## src/rtl/trace_dump_unit.sv

```systemverilog
// trace_dump_unit: counts cycles/stalls/flushes and streams a 45-word snapshot frame
// (header, counters, PC, GPRs, low data memory) over a 32-bit valid/ready link.
module trace_dump_unit #(
   parameter int CNT_W         = 32,
   parameter int NUM_REGS      = 32,
   parameter int NUM_MEM_WORDS = 8
) (
   input  logic             clk_i,
   input  logic             rst_i,
   input  logic             start_i,
   input  logic             stall_i,
   input  logic             flush_i,
   input  logic [31:0]      pc_i,
   input  logic             dump_req_i,
   output logic [4:0]       reg_addr_o,
   input  logic [31:0]      reg_data_i,
   output logic [31:0]      mem_addr_o,
   input  logic [31:0]      mem_data_i,
   output logic             tx_valid_o,
   output logic [31:0]      tx_data_o,
   input  logic             tx_ready_i,
   output logic             busy_o,
   output logic [CNT_W-1:0] cycle_cnt_o,
   output logic [CNT_W-1:0] stall_cnt_o,
   output logic [CNT_W-1:0] flush_cnt_o
);
   localparam int REG_LO = 5;
   localparam int MEM_LO = REG_LO + NUM_REGS;
   localparam int LAST   = MEM_LO + NUM_MEM_WORDS - 1;

   typedef enum logic [2:0] {IDLE, HDR, CNT, REG, MEM} state_t;
   state_t state, state_nx;

   logic [CNT_W-1:0] cyc, stl, fls, cyc_nx, stl_nx, fls_nx;
   logic [CNT_W-1:0] snap_cyc, snap_stl, snap_fls;
   logic [31:0]      snap_pc, nxt_data, mem_hold;
   logic [15:0]      seq;
   logic [7:0]       idx, nidx, reg_off, mem_off;
   logic [4:0]       reg_hold;
   logic             xfer, accept, in_reg, in_mem;

   assign cycle_cnt_o = cyc;
   assign stall_cnt_o = stl;
   assign flush_cnt_o = fls;
   assign tx_valid_o  = state != IDLE;
   assign busy_o      = state != IDLE;
   assign xfer        = tx_valid_o & tx_ready_i;
   assign accept      = state == IDLE && dump_req_i;

   // Saturating counters; snapshots take these next values so the request edge is included.
   assign cyc_nx = (start_i && !(&cyc)) ? cyc + CNT_W'(1) : cyc;
   assign stl_nx = (start_i && stall_i && !(&stl)) ? stl + CNT_W'(1) : stl;
   assign fls_nx = (start_i && flush_i && !(&fls)) ? fls + CNT_W'(1) : fls;

   // Read ports address the word loaded at the next transfer; elsewhere they keep their last value.
   always_comb begin
      nidx       = idx + 8'd1;
      reg_off    = nidx - 8'(REG_LO);
      mem_off    = nidx - 8'(MEM_LO);
      in_reg     = nidx >= 8'(REG_LO) && nidx < 8'(MEM_LO);
      in_mem     = nidx >= 8'(MEM_LO) && nidx <= 8'(LAST);
      reg_addr_o = in_reg ? reg_off[4:0] : reg_hold;
      mem_addr_o = in_mem ? {22'd0, mem_off, 2'b00} : mem_hold;
      nxt_data   = nidx == 8'd1 ? 32'(snap_cyc) :
                   nidx == 8'd2 ? 32'(snap_stl) :
                   nidx == 8'd3 ? 32'(snap_fls) :
                   nidx == 8'd4 ? snap_pc :
                   in_reg       ? reg_data_i :
                   in_mem       ? mem_data_i : 32'd0;
   end

   always_comb begin
      state_nx = state;
      case (state)
         IDLE:    state_nx = dump_req_i ? HDR : IDLE;
         HDR:     state_nx = xfer ? CNT : HDR;
         CNT:     state_nx = (xfer && idx == 8'd4) ? REG : CNT;
         REG:     state_nx = (xfer && idx == 8'(MEM_LO - 1)) ? MEM : REG;
         MEM:     state_nx = (xfer && idx == 8'(LAST)) ? IDLE : MEM;
         default: state_nx = IDLE;
      endcase
   end

   always_ff @(posedge clk_i or negedge rst_i) begin
      if (!rst_i) begin
         state     <= IDLE;
         cyc       <= '0;
         stl       <= '0;
         fls       <= '0;
         snap_cyc  <= '0;
         snap_stl  <= '0;
         snap_fls  <= '0;
         snap_pc   <= '0;
         seq       <= '0;
         idx       <= '0;
         tx_data_o <= '0;
         reg_hold  <= '0;
         mem_hold  <= '0;
      end else begin
         state    <= state_nx;
         cyc      <= cyc_nx;
         stl      <= stl_nx;
         fls      <= fls_nx;
         reg_hold <= reg_addr_o;
         mem_hold <= mem_addr_o;
         if (accept) begin
            tx_data_o <= {16'hC0DE, seq};
            seq       <= seq + 16'd1;
            idx       <= '0;
            snap_cyc  <= cyc_nx;
            snap_stl  <= stl_nx;
            snap_fls  <= fls_nx;
            snap_pc   <= pc_i;
         end else if (xfer) begin
            tx_data_o <= nxt_data;
            idx       <= nidx;
         end
      end
   end
endmodule
```

## config.mk

```make
export PLATFORM = ihp-sg13g2
export DESIGN_NAME = trace_dump_unit
export DESIGN_NICKNAME = d
export VERILOG_FILES = /design/src/rtl/trace_dump_unit.sv
export SDC_FILE = /design/constraint.sdc
export NUM_CORES = 1
export LEC_CHECK = 0
export ABC_AREA = 0
export BUFFER_PORTS_ARGS = -buffer_cell sg13g2_buf_2
export CAP_MARGIN = 20
export CORE_UTILIZATION = 51
export CTS_BUF_LIST = sg13g2_buf_4 sg13g2_buf_8 sg13g2_buf_16
export CTS_CLUSTER_SIZE = 6
export DETAILED_ROUTE_END_ITERATION = 10
export PLACE_DENSITY = 0.79
export SLEW_MARGIN = 40
export SYNTH_ARGS = -nofsm -noshare
export SYNTH_HDL_FRONTEND = slang
export SYNTH_SLANG_ARGS = --single-unit
```

## constraint.sdc

```tcl
create_clock -name clk_i -period 1.3 [get_ports clk_i]
set_input_delay 0.065 -clock clk_i [delete_from_list [all_inputs] [get_ports clk_i]]
set_output_delay 0.065 -clock clk_i [all_outputs]
set_load 0.005 [all_outputs]
```

# Word-level counts from Yosys, hierarchy flattened
# Index checks and enable logic that the tools add are counted.
# word_totals
register_bits	320
# classes
addsub	7
magnitude_cmp	4
eq_ne	11
mux	21
bitwise_logic	1
reduce_logical	20
# op_table
op	count
two-way mux 32 bit	12
adder 32 x 1 -> 32 bit (second input constant)	3
AND reduction 32 bit	3
adder 16 x 1 -> 16 bit (second input constant)	1
equality test 8 x 2 -> 1 bit (second input constant)	2
equality test 8 x 3 -> 1 bit (second input constant)	2
equality test 8 x 6 -> 1 bit (second input constant)	2
two-way mux 8 bit	2
one-hot mux 3 bit (5 select lines)	1
logical AND 1 bit	11
adder 8 x 1 -> 8 bit (second input constant)	1
equality test 8 x 1 -> 1 bit (second input constant)	1
greater-or-equal comparator 8 x 3 -> 1 bit (second input constant)	1
greater-or-equal comparator 8 x 6 -> 1 bit (second input constant)	1
<= comparator 8 x 6 -> 1 bit (second input constant)	1
less-than comparator 8 x 6 -> 1 bit (second input constant)	1
subtractor 8 x 6 -> 8 bit (second input constant)	1
equality test 3 x 2 -> 1 bit (second input constant)	2
two-way mux 3 bit	2
two-way mux 5 bit	1
subtractor 5 x 3 -> 5 bit (second input constant)	1
equality test 3 x 1 -> 1 bit (second input constant)	1
equality test 3 bit (second input constant)	1
logical NOT 1 bit	3
6 further kinds	7

# Depth between registers and ports, before layout
# Gate-level depths: netlist (run 1).
# depth
word_depth	11
depth_mapped	9

# Least setup slack after synthesis (run 1)
# OpenSTA, ideal clock, no wires.
# synth_path
path_type	reg-to-reg
startpoint	register stl[2], in the netlist stall_cnt_o[2]
endpoint	register snap_stl[30]
setup_ns	0.122
arrival_time_ns	1.314
t_required_ns	1.178
slack_ns	-0.136
path_stages_with_launch	9
path_cell_list	dfrbpq_1 > nand4_1 > buf_1 > nor4_1 > and4_1 > buf_4 > nand4_1 > xnor2_1 > mux2_1
# synth_via
elab_chain_cells	4
# synth_lines
element	line	text
from (decl)	34	logic [CNT_W-1:0] cyc, stl, fls, cyc_nx, stl_nx, fls_nx;
from (signal assigned)	102	stl <= stl_nx;
parallel branches: the longest is 3 deep, another holds adder 32 x 1 -> 32 bit	--	
two-way mux 32 bit (*)	52	assign stl_nx = (start_i && stall_i && !(&stl)) ? stl + CNT_W'(1) : stl;
via stl_nx[30]	34	
to (signal assigned)	111	snap_stl <= stl_nx;
to (decl)	35	logic [CNT_W-1:0] snap_cyc, snap_stl, snap_fls;
# Mark *: on every way through the listed nets, which the timed path passes.
# A chain may end at the register's enable or synchronous reset.

# Worst setup path in the final report (run 1)
# layout_path
startpoint	register idx[3]
endpoint	output port mem_addr_o[10]
# layout_via
elab_chain_cells	4
# layout_lines
element	line	text
from (decl)	38	logic [7:0] idx, nidx, reg_off, mem_off;
from (signal assigned)	116	idx <= nidx;
adder 8 x 1 -> 8 bit (*)	57	nidx = idx + 8'd1;
greater-or-equal comparator 8 x 6 -> 1 bit or <= comparator 8 x 6 -> 1 bit (tied branches)	61	in_mem = nidx >= 8'(MEM_LO) && nidx <= 8'(LAST);
logical AND 1 bit (*)	61	
two-way mux 32 bit (*)	63	mem_addr_o = in_mem ? {22'd0, mem_off, 2'b00} : mem_hold;
to (decl)	17	output logic [31:0] mem_addr_o,
# Every way passes the cells marked *; elsewhere a longest branch is shown, timed or not.

==> flow_metrics.py, run 1 <==
metrics = {
    "final_layout": {
        "seq_area_sq_um": 15700,
        "final_util_pct": 73.4,
        "diodes": 0,
        "n_fill_cell": 1879,
        "nets": 2141,
        "final_cells": 2061,
        "final_layout_size_suffix_gt1_share_pct": 28.9,
        "area_growth_syn_to_layout_pct": 40.6,
        "multi_input_comb_area_sq_um": 10100,
    },
    "timing": {
        "relSlewSlack_pct": 89.2,
        "worstMarginPinSlew_ns": 0.271,
        "rsz0062_at_grt": "true",
        "finalSetupViolations": 219,
        "hold_violations": 0,
        "min_period_ns": 1.55,
        "whs_ns": 0.0244,
        "maxSlewViolCount": 0,
        "fin_crit_sh_pct": 119,
        "drv_fanout": 0,
        "timing.fmax_mhz": 647,
        "skew_ns": 0.0136,
        "setup_ws_ns": -0.246,
    },
    "job": {
        "maxCapViolCount": 0,
    },
    "floorplanning": {
        "nWellTaps": 0,
        "fp.dieW_um": 263,
        "die_y_um": 263,
        "io_pins": 270,
        "core_area_sq_um": 50600,
        "initial_core_util_pct": 52.2,
        "die_area_sq_um": 69000,
        "rows": 59,
    },
    "critical_path": {
        "required_ns": 1.24,
        "path_class": "register to primary output",
        "crit_chain": "buf_1, xor2_1, buf_2, nand3_1, buf_8, buf_8, buf_16, and2_1, buf_2",
        "startpoint_type": "register",
        "critical_path.slowest_cell": "dfrbpq_2",
        "critPathMaxFanout": 8,
        "critPathCaptureType": "primary output",
        "reg2regPathDepth": 12,
        "cpPeakStageDelay_ns": 0.19,
        "cp.arrival_ns": 1.48,
    },
    "place": {
        "io_buffer_count": 269,
        "routabilityCongestion": 0.550,
        "dp_cells": 1780,
        "place_hpwl_um": 53000,
    },
    "grt": {
        "grt_max_degree": 9,
        "grt_usage_pct": 13.2,
        "grt_overflow": 0,
        "first_global_vias": 13165,
        "antenna_found_initial": 0,
        "grt_pass1_wl_um": 104000,
    },
    "clock_network": {
        "cts_buffers": 63,
        "htreeDepth": 3,
        "cts_tree": "done",
        "cts_sinks": 320,
        "clk_pin_slew_ns": 0.03,
        "root_buffer": "buf_8",
        "cts_buffer_depth": 3,
        "insertion_delay_ns": 0.34,
    },
    "yosys": {
        "ys_seq_elements": 320,
        "synth_compound_area_share_pct": 6.24,
        "syn_nets": 1361,
        "synthMuxAreaShare_pct": 11.4,
        "synth-simple-area-share_pct": 13.8,
        "synth_comb_area_leader": "simple AND/OR/NAND/NOR gates",
        "synth.avg_cell_area_sq_um": 21.0,
        "seq_area_frac_synth_pct": 59.3,
        "syn_inst": 1258,
        "yosys_warnings": 1,
        "synth_xor_area_share_pct": 5.60,
        "synth.distinct_cells": 32,
        "synth_area_sq_um": 26400,
    },
    "power_and_ir_drop": {
        "p_seq_share_pct": 49.9,
        "p_switching_mw": 7.23,
        "power.share.clock_pct": 30.4,
        "p_int_mw": 25.8,
        "power_density_nw_per_um2": 890,
        "p_sw_share_pct": 21.9,
        "p_leak_nw": 1220,
        "vdd_drop_max_mv": 12.0,
        "p_comb_share_pct": 19.7,
    },
    "routing": {
        "wl_um": 74400,
        "viasPerCell": 6.59,
        "antenna_left": 0,
        "dr_total_vias": 13575,
        "wire_per_inst_um": 36.1,
        "drtPass1Iterations": 5,
        "drc": 0,
        "drt_iter0_drc": 1083,
    },
    "run_status": {
        "status": "complete, but fails checks",
        "violations": "negative setup slack",
    },
    "min_path": {
        "hold_class": "input pin to asynchronous set/reset pin",
    },
}
==> cell families after synthesis <==
family,Yosys count
AOI/OAI and AO/OA,152
xor gates and xnor gates,102
buffers and inverters,134
DFF,320
muxes,162
and+or+nand+nor,388
==> layout make-up <==
type,count,area share (%)
flip-flops and latches,320,42.3
repair buffers,809,22.1
multi-input cells,804,27.2
clock inverters,23,0.352
clock buffers,65,7.41
inverters,40,0.606
==> worst max-delay path: cells and delay by family, from the launching register on <==
| family | cells | cell delay [ns] |
|---|---|---|
| xor gates and xnor gates | 1 | 0.13 |
| buffers and inverters | 6 | 0.57 |
| and+or+nand+nor | 2 | 0.25 |
| DFF | 1 | 0.19 |
==> registers in the layout, summed over array words and instances (netlist names) <==
signal	flops
flush_cnt_o	32
idx	8
cycle_cnt_o	32
seq	16
tx_data_o	32
snap_pc	32
state	3
snap_stl	32
snap_fls	32
snap_cyc	32
mem_hold	32
reg_hold	5
stall_cnt_o	32
==> layout by cell type, fill, tap and decap left out, types with 23 or more instances in the layout <==
| cell type | count |
|---|---|
| buf_16 | 60 |
| dlygate4sd3_1 | 55 |
| xnor2_1 | 83 |
| nand4_1 | 61 |
| buf_2 | 350 |
| nand3_1 | 55 |
| mux2_1 | 158 |
| nand2_1 | 78 |
| inv_1 | 60 |
| buf_8 | 65 |
| o21ai_1 | 34 |
| and2_1 | 55 |
| dfrbpq_1 | 302 |
| a22oi_1 | 65 |
| buf_1 | 324 |
| a21o_1 | 23 |
==> metrics by stage <==
stage               setup TNS (ns)  cell area [sq um]  power [mW]  worst slack (ns)
global placement             -1.07              31400        22.1           -0.0747
global route                -40.94              37200        33.9            -0.316
detailed placement           -4.26              31400        22.3            -0.148
CTS                          -5.82              36300        32.6            -0.138
finish                      -24.22              37200        33.1            -0.246
floorplan                  -0.0529              26500        19.3           -0.0256
==> final timing paths <==
path                                         from  slack (ns)                         to
setup / recovery               idx[3]$_DFFE_PN0P_       -0.25             mem_addr_o[10]
hold / removal                              rst_i        0.02   flush_cnt_o[6]$_DFF_PN0_
setup reg to reg               idx[3]$_DFFE_PN0P_       -0.24  tx_data_o[15]$_DFFE_PN0P_
hold reg to reg            mem_hold[14]$_DFF_PN0_        0.27     mem_hold[14]$_DFF_PN0_
max in group asynchronous                   rst_i        0.61     mem_hold[12]$_DFF_PN0_
min in group clk_i                 reg_data_i[26]        0.04  tx_data_o[26]$_DFFE_PN0P_
==> power by group through the flow <==
stage	combinational [mW]	clock (mW)	sequential (mW)
finish	6.52	10.1	16.5
detailed placement	5.79	0	16.5
global placement	5.67	0	16.5
CTS	6.20	9.98	16.4
floorplan	3.00	0	16.3
global route	6.92	10.3	16.6
==> Yosys cell counts, drive strengths merged <==
master	number	share of area, %
nor4	10	0.49
dfrbpq	320	59
a21o	23	1.1
or3	1	0.048
mux4	4	0.58
and4	15	0.82
nand3	55	1.9
a22oi	65	2.7
and3	18	0.87
a21oi	17	0.58
mux2	158	11
nor2	32	0.88
xor2	19	1.0
nand2b	5	0.17
nor3	26	1.0
xnor2	83	4.6
nand2	96	2.7
buf	94	2.8
or2	3	0.10
o21ai	34	1.2
a221oi	13	0.71
nand4	61	2.5
inv	40	0.82
and2	61	2.1
or4	2	0.11
nor2b	3	0.10
==> routing by layer <==
| metal | up-vias | GRT usage (%) | wire [um] |
|---|---|---|---|
| Metal2 | 6500 | 33.6 | 38000 |
| Metal5 | - | 0 | 78 |
| Metal4 | 22 | 1.34 | 6130 |
| Metal3 | 749 | 19.5 | 30300 |
| Metal1 | 6304 | - | - |
==> what timing repair did <==
item,4_1_cts,5_1_grt
pin swaps,106,121
hold buffers,55,0
gates resized for setup,96,85
setup buffers,78,76
endpoints found under the hold margin,46,0
setup endpoints to repair,160,259
Power figures use the tool's default switching activity.
==> run 2: changes to the inputs <==
--- a/config.mk
+++ b/config.mk
@@ -8,11 +8,11 @@
 export ABC_AREA = 0
 export BUFFER_PORTS_ARGS = -buffer_cell sg13g2_buf_2
 export CAP_MARGIN = 20
-export CORE_UTILIZATION = 51
+export CORE_UTILIZATION = 56
 export CTS_BUF_LIST = sg13g2_buf_4 sg13g2_buf_8 sg13g2_buf_16
 export CTS_CLUSTER_SIZE = 6
 export DETAILED_ROUTE_END_ITERATION = 10
-export PLACE_DENSITY = 0.79
+export PLACE_DENSITY = 0.82
 export SLEW_MARGIN = 40
 export SYNTH_ARGS = -nofsm -noshare
 export SYNTH_HDL_FRONTEND = slang
==> constraint.sdc (replaced) <==
create_clock -name clk_i -period 1.6 [get_ports clk_i]
set_input_delay 0.08 -clock clk_i [delete_from_list [all_inputs] [get_ports clk_i]]
set_output_delay 0.08 -clock clk_i [all_outputs]
set_load 0.005 [all_outputs]
==> flow_metrics.py, run 2 (synthesis results as in run 1) <==
metrics = {
    "power_and_ir_drop": {
        "power_density_nw_per_um2": 766,
        "vdd_drop_max_mv": 12.4,
        "power.share.clock_pct": 31.0,
        "p_sw_share_pct": 21.0,
        "p_leak_nw": 1100,
        "p_int_mw": 20.4,
        "p_switching_mw": 5.43,
        "p_seq_share_pct": 52.2,
        "p_comb_share_pct": 16.8,
    },
    "floorplanning": {
        "nWellTaps": 0,
        "io_pins": 270,
        "die_area_sq_um": 63600,
        "core_area_sq_um": 46600,
        "initial_core_util_pct": 56.6,
        "die_y_um": 252,
        "fp.dieW_um": 252,
        "rows": 57,
    },
    "critical_path": {
        "path_class": "register to register",
        "reg2reg_from": "stall_cnt_o[7]$_DFF_PN0_",
        "cp-startpoint": "stall_cnt_o[7]$_DFF_PN0_",
        "cp.arrival_ns": 1.82,
        "critPathMaxFanout": 5,
        "startpoint_type": "register",
        "critPathCaptureType": "register",
        "required_ns": 1.81,
    },
    "grt": {
        "grt_pass1_wl_um": 95900,
        "first_global_vias": 12106,
        "grt_max_degree": 9,
        "antenna_found_initial": 0,
        "grt_usage_pct": 13.1,
        "grt_overflow": 0,
    },
    "final_layout": {
        "diodes": 0,
        "final_cells": 1772,
        "final_cell_mix": "dfrbpq_1 (315), buf_2 (312), buf_1 (162), mux2_1 (158), nand2_1 (93)",
        "area_growth_syn_to_layout_pct": 27.7,
        "final_util_pct": 72.3,
        "layout_commonest_cell": "dfrbpq_1",
        "nets": 1874,
        "final_layout_size_suffix_gt1_share_pct": 24.0,
        "n_fill_cell": 1860,
    },
    "timing": {
        "setup_ws_ns": -0.00749,
        "finalSetupViolations": 1,
        "rsz0062_at_grt": "true",
        "skew_ns": 0.0105,
        "hold_violations": 0,
        "drv_fanout": 0,
        "worstMarginPinSlew_ns": 0.319,
        "maxSlewViolCount": 0,
        "timing.fmax_mhz": 622,
        "tns_ns": -0.00749,
        "fin_crit_sh_pct": 100,
        "relSlewSlack_pct": 87.3,
        "min_period_ns": 1.61,
    },
    "routing": {
        "drc": 0,
        "drt_iter0_drc": 1044,
        "wl_metal2_um": 33100,
        "wire_per_inst_um": 37.0,
        "metal4WireLength_um": 4760,
        "antenna_left": 0,
        "wl_um": 65600,
        "viasPerCell": 6.79,
        "drtPass1Iterations": 5,
        "route.metal3.wl_um": 27700,
        "dr_total_vias": 12040,
    },
    "clock_network": {
        "root_buffer": "buf_8",
        "cts_buffers": 63,
        "cts_sinks": 320,
        "insertion_delay_ns": 0.33,
        "htreeDepth": 3,
        "clk_pin_slew_ns": 0.02,
        "cts_buffer_depth": 3,
        "cts_tree": "done",
    },
    "min_path": {
        "hold_class": "input pin to register",
        "hold_start": "mem_data_i[17]",
    },
    "place": {
        "place_hpwl_um": 50300,
        "io_buffer_count": 269,
        "routabilityCongestion": 0.574,
        "dp_cells": 1633,
    },
    "run_status": {
        "violations": "negative setup slack",
        "status": "complete, but fails checks",
    },
    "job": {
        "maxCapViolCount": 0,
    },
}
## run 2: changes by cell type in the layout (fill, tap and decap cells not counted), moves of 13 or more
cell      previous run  this run
nand2_2             18         3
dfrbpq_2            18         5
buf_4               20         7
buf_1              324       162
buf_8               65        22
inv_1               60        40
dfrbpq_1           302       315
nand2_1             78        93
buf_2              350       312
## run 2: worst paths after layout
kind	endpoint	slack, ns	cells past startpoint
max reg2reg	snap_stl[20]$_DFFE_PN0P_	-0.007	8
max in group asynchronous	cycle_cnt_o[26]$_DFF_PN0_	0.89	4
min	tx_data_o[17]$_DFFE_PN0P_	0.02	3
max	snap_stl[20]$_DFFE_PN0P_	-0.007	8
min in group asynchronous	snap_cyc[28]$_DFFE_PN0P_	0.12	2
min reg2reg	mem_hold[30]$_DFF_PN0_	0.27	1
## run 2: repair_timing
action | in CTS | in global routing
gates cloned | 0 | 0
pin swaps | 0 | 18
endpoints found under the hold margin | 42 | 1
resized for setup | 4 | 32
hold buffers | 47 | 1
endpoints found under the setup margin | 9 | 110
setup buffers | 0 | 25
## run 2: routing by layer
metal   up-vias  GRT usage (%)  share of wire, %
Metal5        -              0                 0
Metal4        0           1.61               7.3
Metal3      495           19.7                42
Metal2     5784           32.6                51
Metal1     5761              -                 -
## run 2: final cells by class
cell class	instances	area, sq um	share of cell area, %
Sequential cell	320	15700	46.5
Timing Repair Buffer	542	5200	15.4
Clock buffer	65	2750	8.16
Inverter	40	218	0.646
Multi-Input combinational cell	804	9860	29.2
Clock inverter	1	10.9	0.0323
## run 2: worst max-delay path: stages, from the launching register on
cell	delay [ns]
dfrbpq_1	0.22
nand4_1	0.24
buf_1	0.14
nor3_2	0.21
nand3_1	0.13
buf_2	0.12
nor4_1	0.17
xor2_1	0.15
mux2_1	0.11
## run 2: stage by stage
step	area (sq um)	setup slack (ns)	total power [mW]	hold WS (ns)
2_1_floorplan	26400	0.164	15.7	0.177
3_3_place_gp	29800	0.0878	17.6	0.262
3_5_place_dp	29800	-0.0162	17.7	0.264
4_1_cts	33400	0.000664	25.7	0.000712
5_1_grt	33700	-0.0916	26.5	0.00173
6_report	33700	-0.00749	25.8	0.0218
## run 2: power groups by stage
stage          registers (mW)  clock network (mW)  logic [mW]
6_report                 13.5                8.00        4.35
5_1_grt                  13.6                8.27        4.67
4_1_cts                  13.5                7.98        4.25
3_5_place_dp             13.5                   0        4.12
3_3_place_gp             13.5                   0        4.05
2_1_floorplan            13.2                   0        2.43
==> run 3: changes to the inputs <==
--- a/config.mk
+++ b/config.mk
@@ -8,6 +8,7 @@
 export ABC_AREA = 0
 export BUFFER_PORTS_ARGS = -buffer_cell sg13g2_buf_2
 export CAP_MARGIN = 20
+export CORE_ASPECT_RATIO = 2
 export CORE_UTILIZATION = 56
 export CTS_BUF_LIST = sg13g2_buf_4 sg13g2_buf_8 sg13g2_buf_16
 export CTS_CLUSTER_SIZE = 6
==> flow_metrics.py, run 3 (synthesis results as in run 1) <==
metrics = {
    "run_status": {
        "status": "complete, but fails checks",
        "violations": "negative setup slack",
    },
    "timing": {
        "fin_crit_sh_pct": 100,
        "skew_ns": 0.00890,
        "min_period_ns": 1.60,
        "worstMarginPinSlew_ns": 0.342,
        "drv_fanout": 0,
        "rsz0062_at_grt": "true",
        "finalSetupViolations": 1,
        "setup_ws_ns": -0.00185,
        "hold_violations": 0,
        "maxSlewViolCount": 0,
        "relSlewSlack_pct": 86.4,
        "whs_ns": 0.0385,
        "timing.fmax_mhz": 624,
    },
    "critical_path": {
        "crit_buf_inv": 3,
        "crit_family": "simple AND/OR/NAND/NOR gates",
        "path_class": "register to register",
        "cp.arrival_ns": 1.76,
        "required_ns": 1.76,
        "startpoint_type": "register",
        "critical_path.slowest_cell": "dfrbpq_1",
        "crit_chain": "nand4_1, buf_2, nor4_2, buf_2, nand3_1, buf_4, nand4_1, xnor2_1, mux2_1",
        "critPathMaxFanout": 6,
        "critPathCaptureType": "register",
        "cpPeakStageDelay_ns": 0.20,
    },
    "floorplanning": {
        "die_y_um": 342,
        "die_area_sq_um": 64500,
        "io_pins": 270,
        "core_area_sq_um": 46300,
        "initial_core_util_pct": 57.1,
        "rows": 80,
        "fp.dieW_um": 189,
        "nWellTaps": 0,
    },
    "place": {
        "io_buffer_count": 269,
        "dp_worst_setup_slack_ns": 0.0151,
        "place_area_sq_um": 29900,
        "place_hpwl_um": 51900,
        "routabilityCongestion": 0.579,
    },
    "clock_network": {
        "cts_buffer_depth": 3,
        "insertion_delay_ns": 0.28,
        "cts_buffers": 63,
        "cts_tree": "done",
        "cts_sinks": 320,
        "htreeDepth": 3,
        "clk_pin_slew_ns": 0.02,
        "root_buffer": "buf_16",
    },
    "grt": {
        "grt_max_degree": 9,
        "first_global_vias": 11926,
        "grt_usage_pct": 13.4,
        "grt_pass1_wl_um": 95100,
        "antenna_found_initial": 0,
        "grt_overflow": 0,
    },
    "power_and_ir_drop": {
        "power_density_nw_per_um2": 778,
        "power.share.clock_pct": 32.3,
        "p_comb_share_pct": 16.5,
        "p_sw_share_pct": 20.8,
        "p_switching_mw": 5.46,
        "vdd_drop_max_mv": 12.3,
        "p_seq_share_pct": 51.3,
        "power_mw": 26.3,
        "p_int_mw": 20.8,
        "p_leak_nw": 1090,
    },
    "routing": {
        "viasPerCell": 6.85,
        "drc": 0,
        "antenna_left": 0,
        "drtPass1Iterations": 5,
        "route.metal3.wl_um": 25800,
        "dr_total_vias": 12148,
        "metal4WireLength_um": 5910,
        "wl_metal2_um": 34700,
        "wl_um": 66400,
        "drt_iter0_drc": 881,
        "wire_per_inst_um": 37.5,
    },
    "final_layout": {
        "final_util_pct": 72.9,
        "nets": 1875,
        "layout_commonest_cell": "dfrbpq_1",
        "area_growth_syn_to_layout_pct": 27.8,
        "final_cell_mix": "dfrbpq_1 (315), buf_2 (304), buf_1 (188), mux2_1 (158), nand2_1 (93)",
        "design_area_sq_um": 33800,
        "diodes": 0,
        "final_layout_size_suffix_gt1_share_pct": 23.4,
        "n_fill_cell": 1804,
    },
    "min_path": {
        "hold_class": "input pin to register",
    },
    "job": {
        "maxCapViolCount": 0,
    },
}
[run 3: changes by cell type in the layout (fill, tap and decap cells not counted), moves of 2 or more]
| cell | previous run | this run |
|---|---|---|
| buf_2 | 312 | 304 |
| buf_8 | 22 | 12 |
| dlygate4sd3_1 | 48 | 33 |
| and4_1 | 13 | 15 |
| nor4_2 | 3 | 5 |
| nor2_2 | 3 | 1 |
| and4_2 | 2 | 0 |
| buf_1 | 162 | 188 |
| nor2_1 | 29 | 31 |
| and3_1 | 17 | 15 |
| buf_16 | 56 | 65 |
| nor4_1 | 7 | 5 |
| and3_2 | 1 | 3 |
[run 3: per-layer routing]
metal   share of wire (%)  GRT usage (%)  vias up
Metal5               0.11              0        -
Metal4                8.9           2.47       11
Metal3                 39           17.8      571
Metal2                 52           35.5     5786
Metal1                  -              -     5780
[run 3: worst paths after layout]
check / depth (start not counted) / slack, ns / endpoint / from
max in group asynchronous: 5 / 0.77 / flush_cnt_o[19]$_DFF_PN0_ / rst_i
min in group asynchronous: 2 / 0.22 / snap_cyc[16]$_DFFE_PN0P_ / rst_i
max reg2reg: 9 / -0.002 / snap_stl[6]$_DFFE_PN0P_ / stall_cnt_o[8]$_DFF_PN0_
max: 9 / -0.002 / snap_stl[6]$_DFFE_PN0P_ / stall_cnt_o[8]$_DFF_PN0_
min: 3 / 0.04 / tx_data_o[19]$_DFFE_PN0P_ / reg_data_i[19]
min reg2reg: 1 / 0.27 / mem_hold[5]$_DFF_PN0_ / mem_hold[5]$_DFF_PN0_
[run 3: layout make-up]
type                    count  area, sq um  share of cell area, %
clock buffers              65         2950                   8.73
clock inverters             1         10.9                 0.0322
inverters                  40          218                  0.645
multi-input cells         804         9860                   29.2
flip-flops and latches    320        15700                   46.5
repair buffers            543         5030                   14.9
[run 3: repair_timing]
item,CTS,global route
hold endpoints to repair,33,0
hold buffers,33,0
setup buffers,4,23
pin swaps,2,21
cloned,0,0
gates resized for setup,5,23
setup endpoints to repair,35,113
[run 3: metrics by stage]
step | setup TNS, ns | instances
floorplan | 0 | 1258
global placement | 0 | 1645
detailed placement | 0 | 1648
CTS | 0 | 1751
global route | -0.234 | 1773
finish | -0.00185 | 1773
[run 3: worst reg2reg max path, stage delays in order, from the launching register on]
cell	delay [ns]
dfrbpq_1	0.20
nand4_1	0.12
buf_2	0.12
nor4_2	0.20
buf_2	0.13
nand3_1	0.17
buf_4	0.15
nand4_1	0.06
xnor2_1	0.19
mux2_1	0.14
[run 3: power groups by stage]
stage / Clock, mW / Sequential (mW) / Combinational (mW)
after floorplan: 0 / 13.2 / 2.43
after global placement: 0 / 13.5 / 4.08
after detailed placement: 0 / 13.5 / 4.17
after CTS: 8.47 / 13.4 / 4.27
final: 8.47 / 13.5 / 4.33
after global routing: 8.76 / 13.6 / 4.65
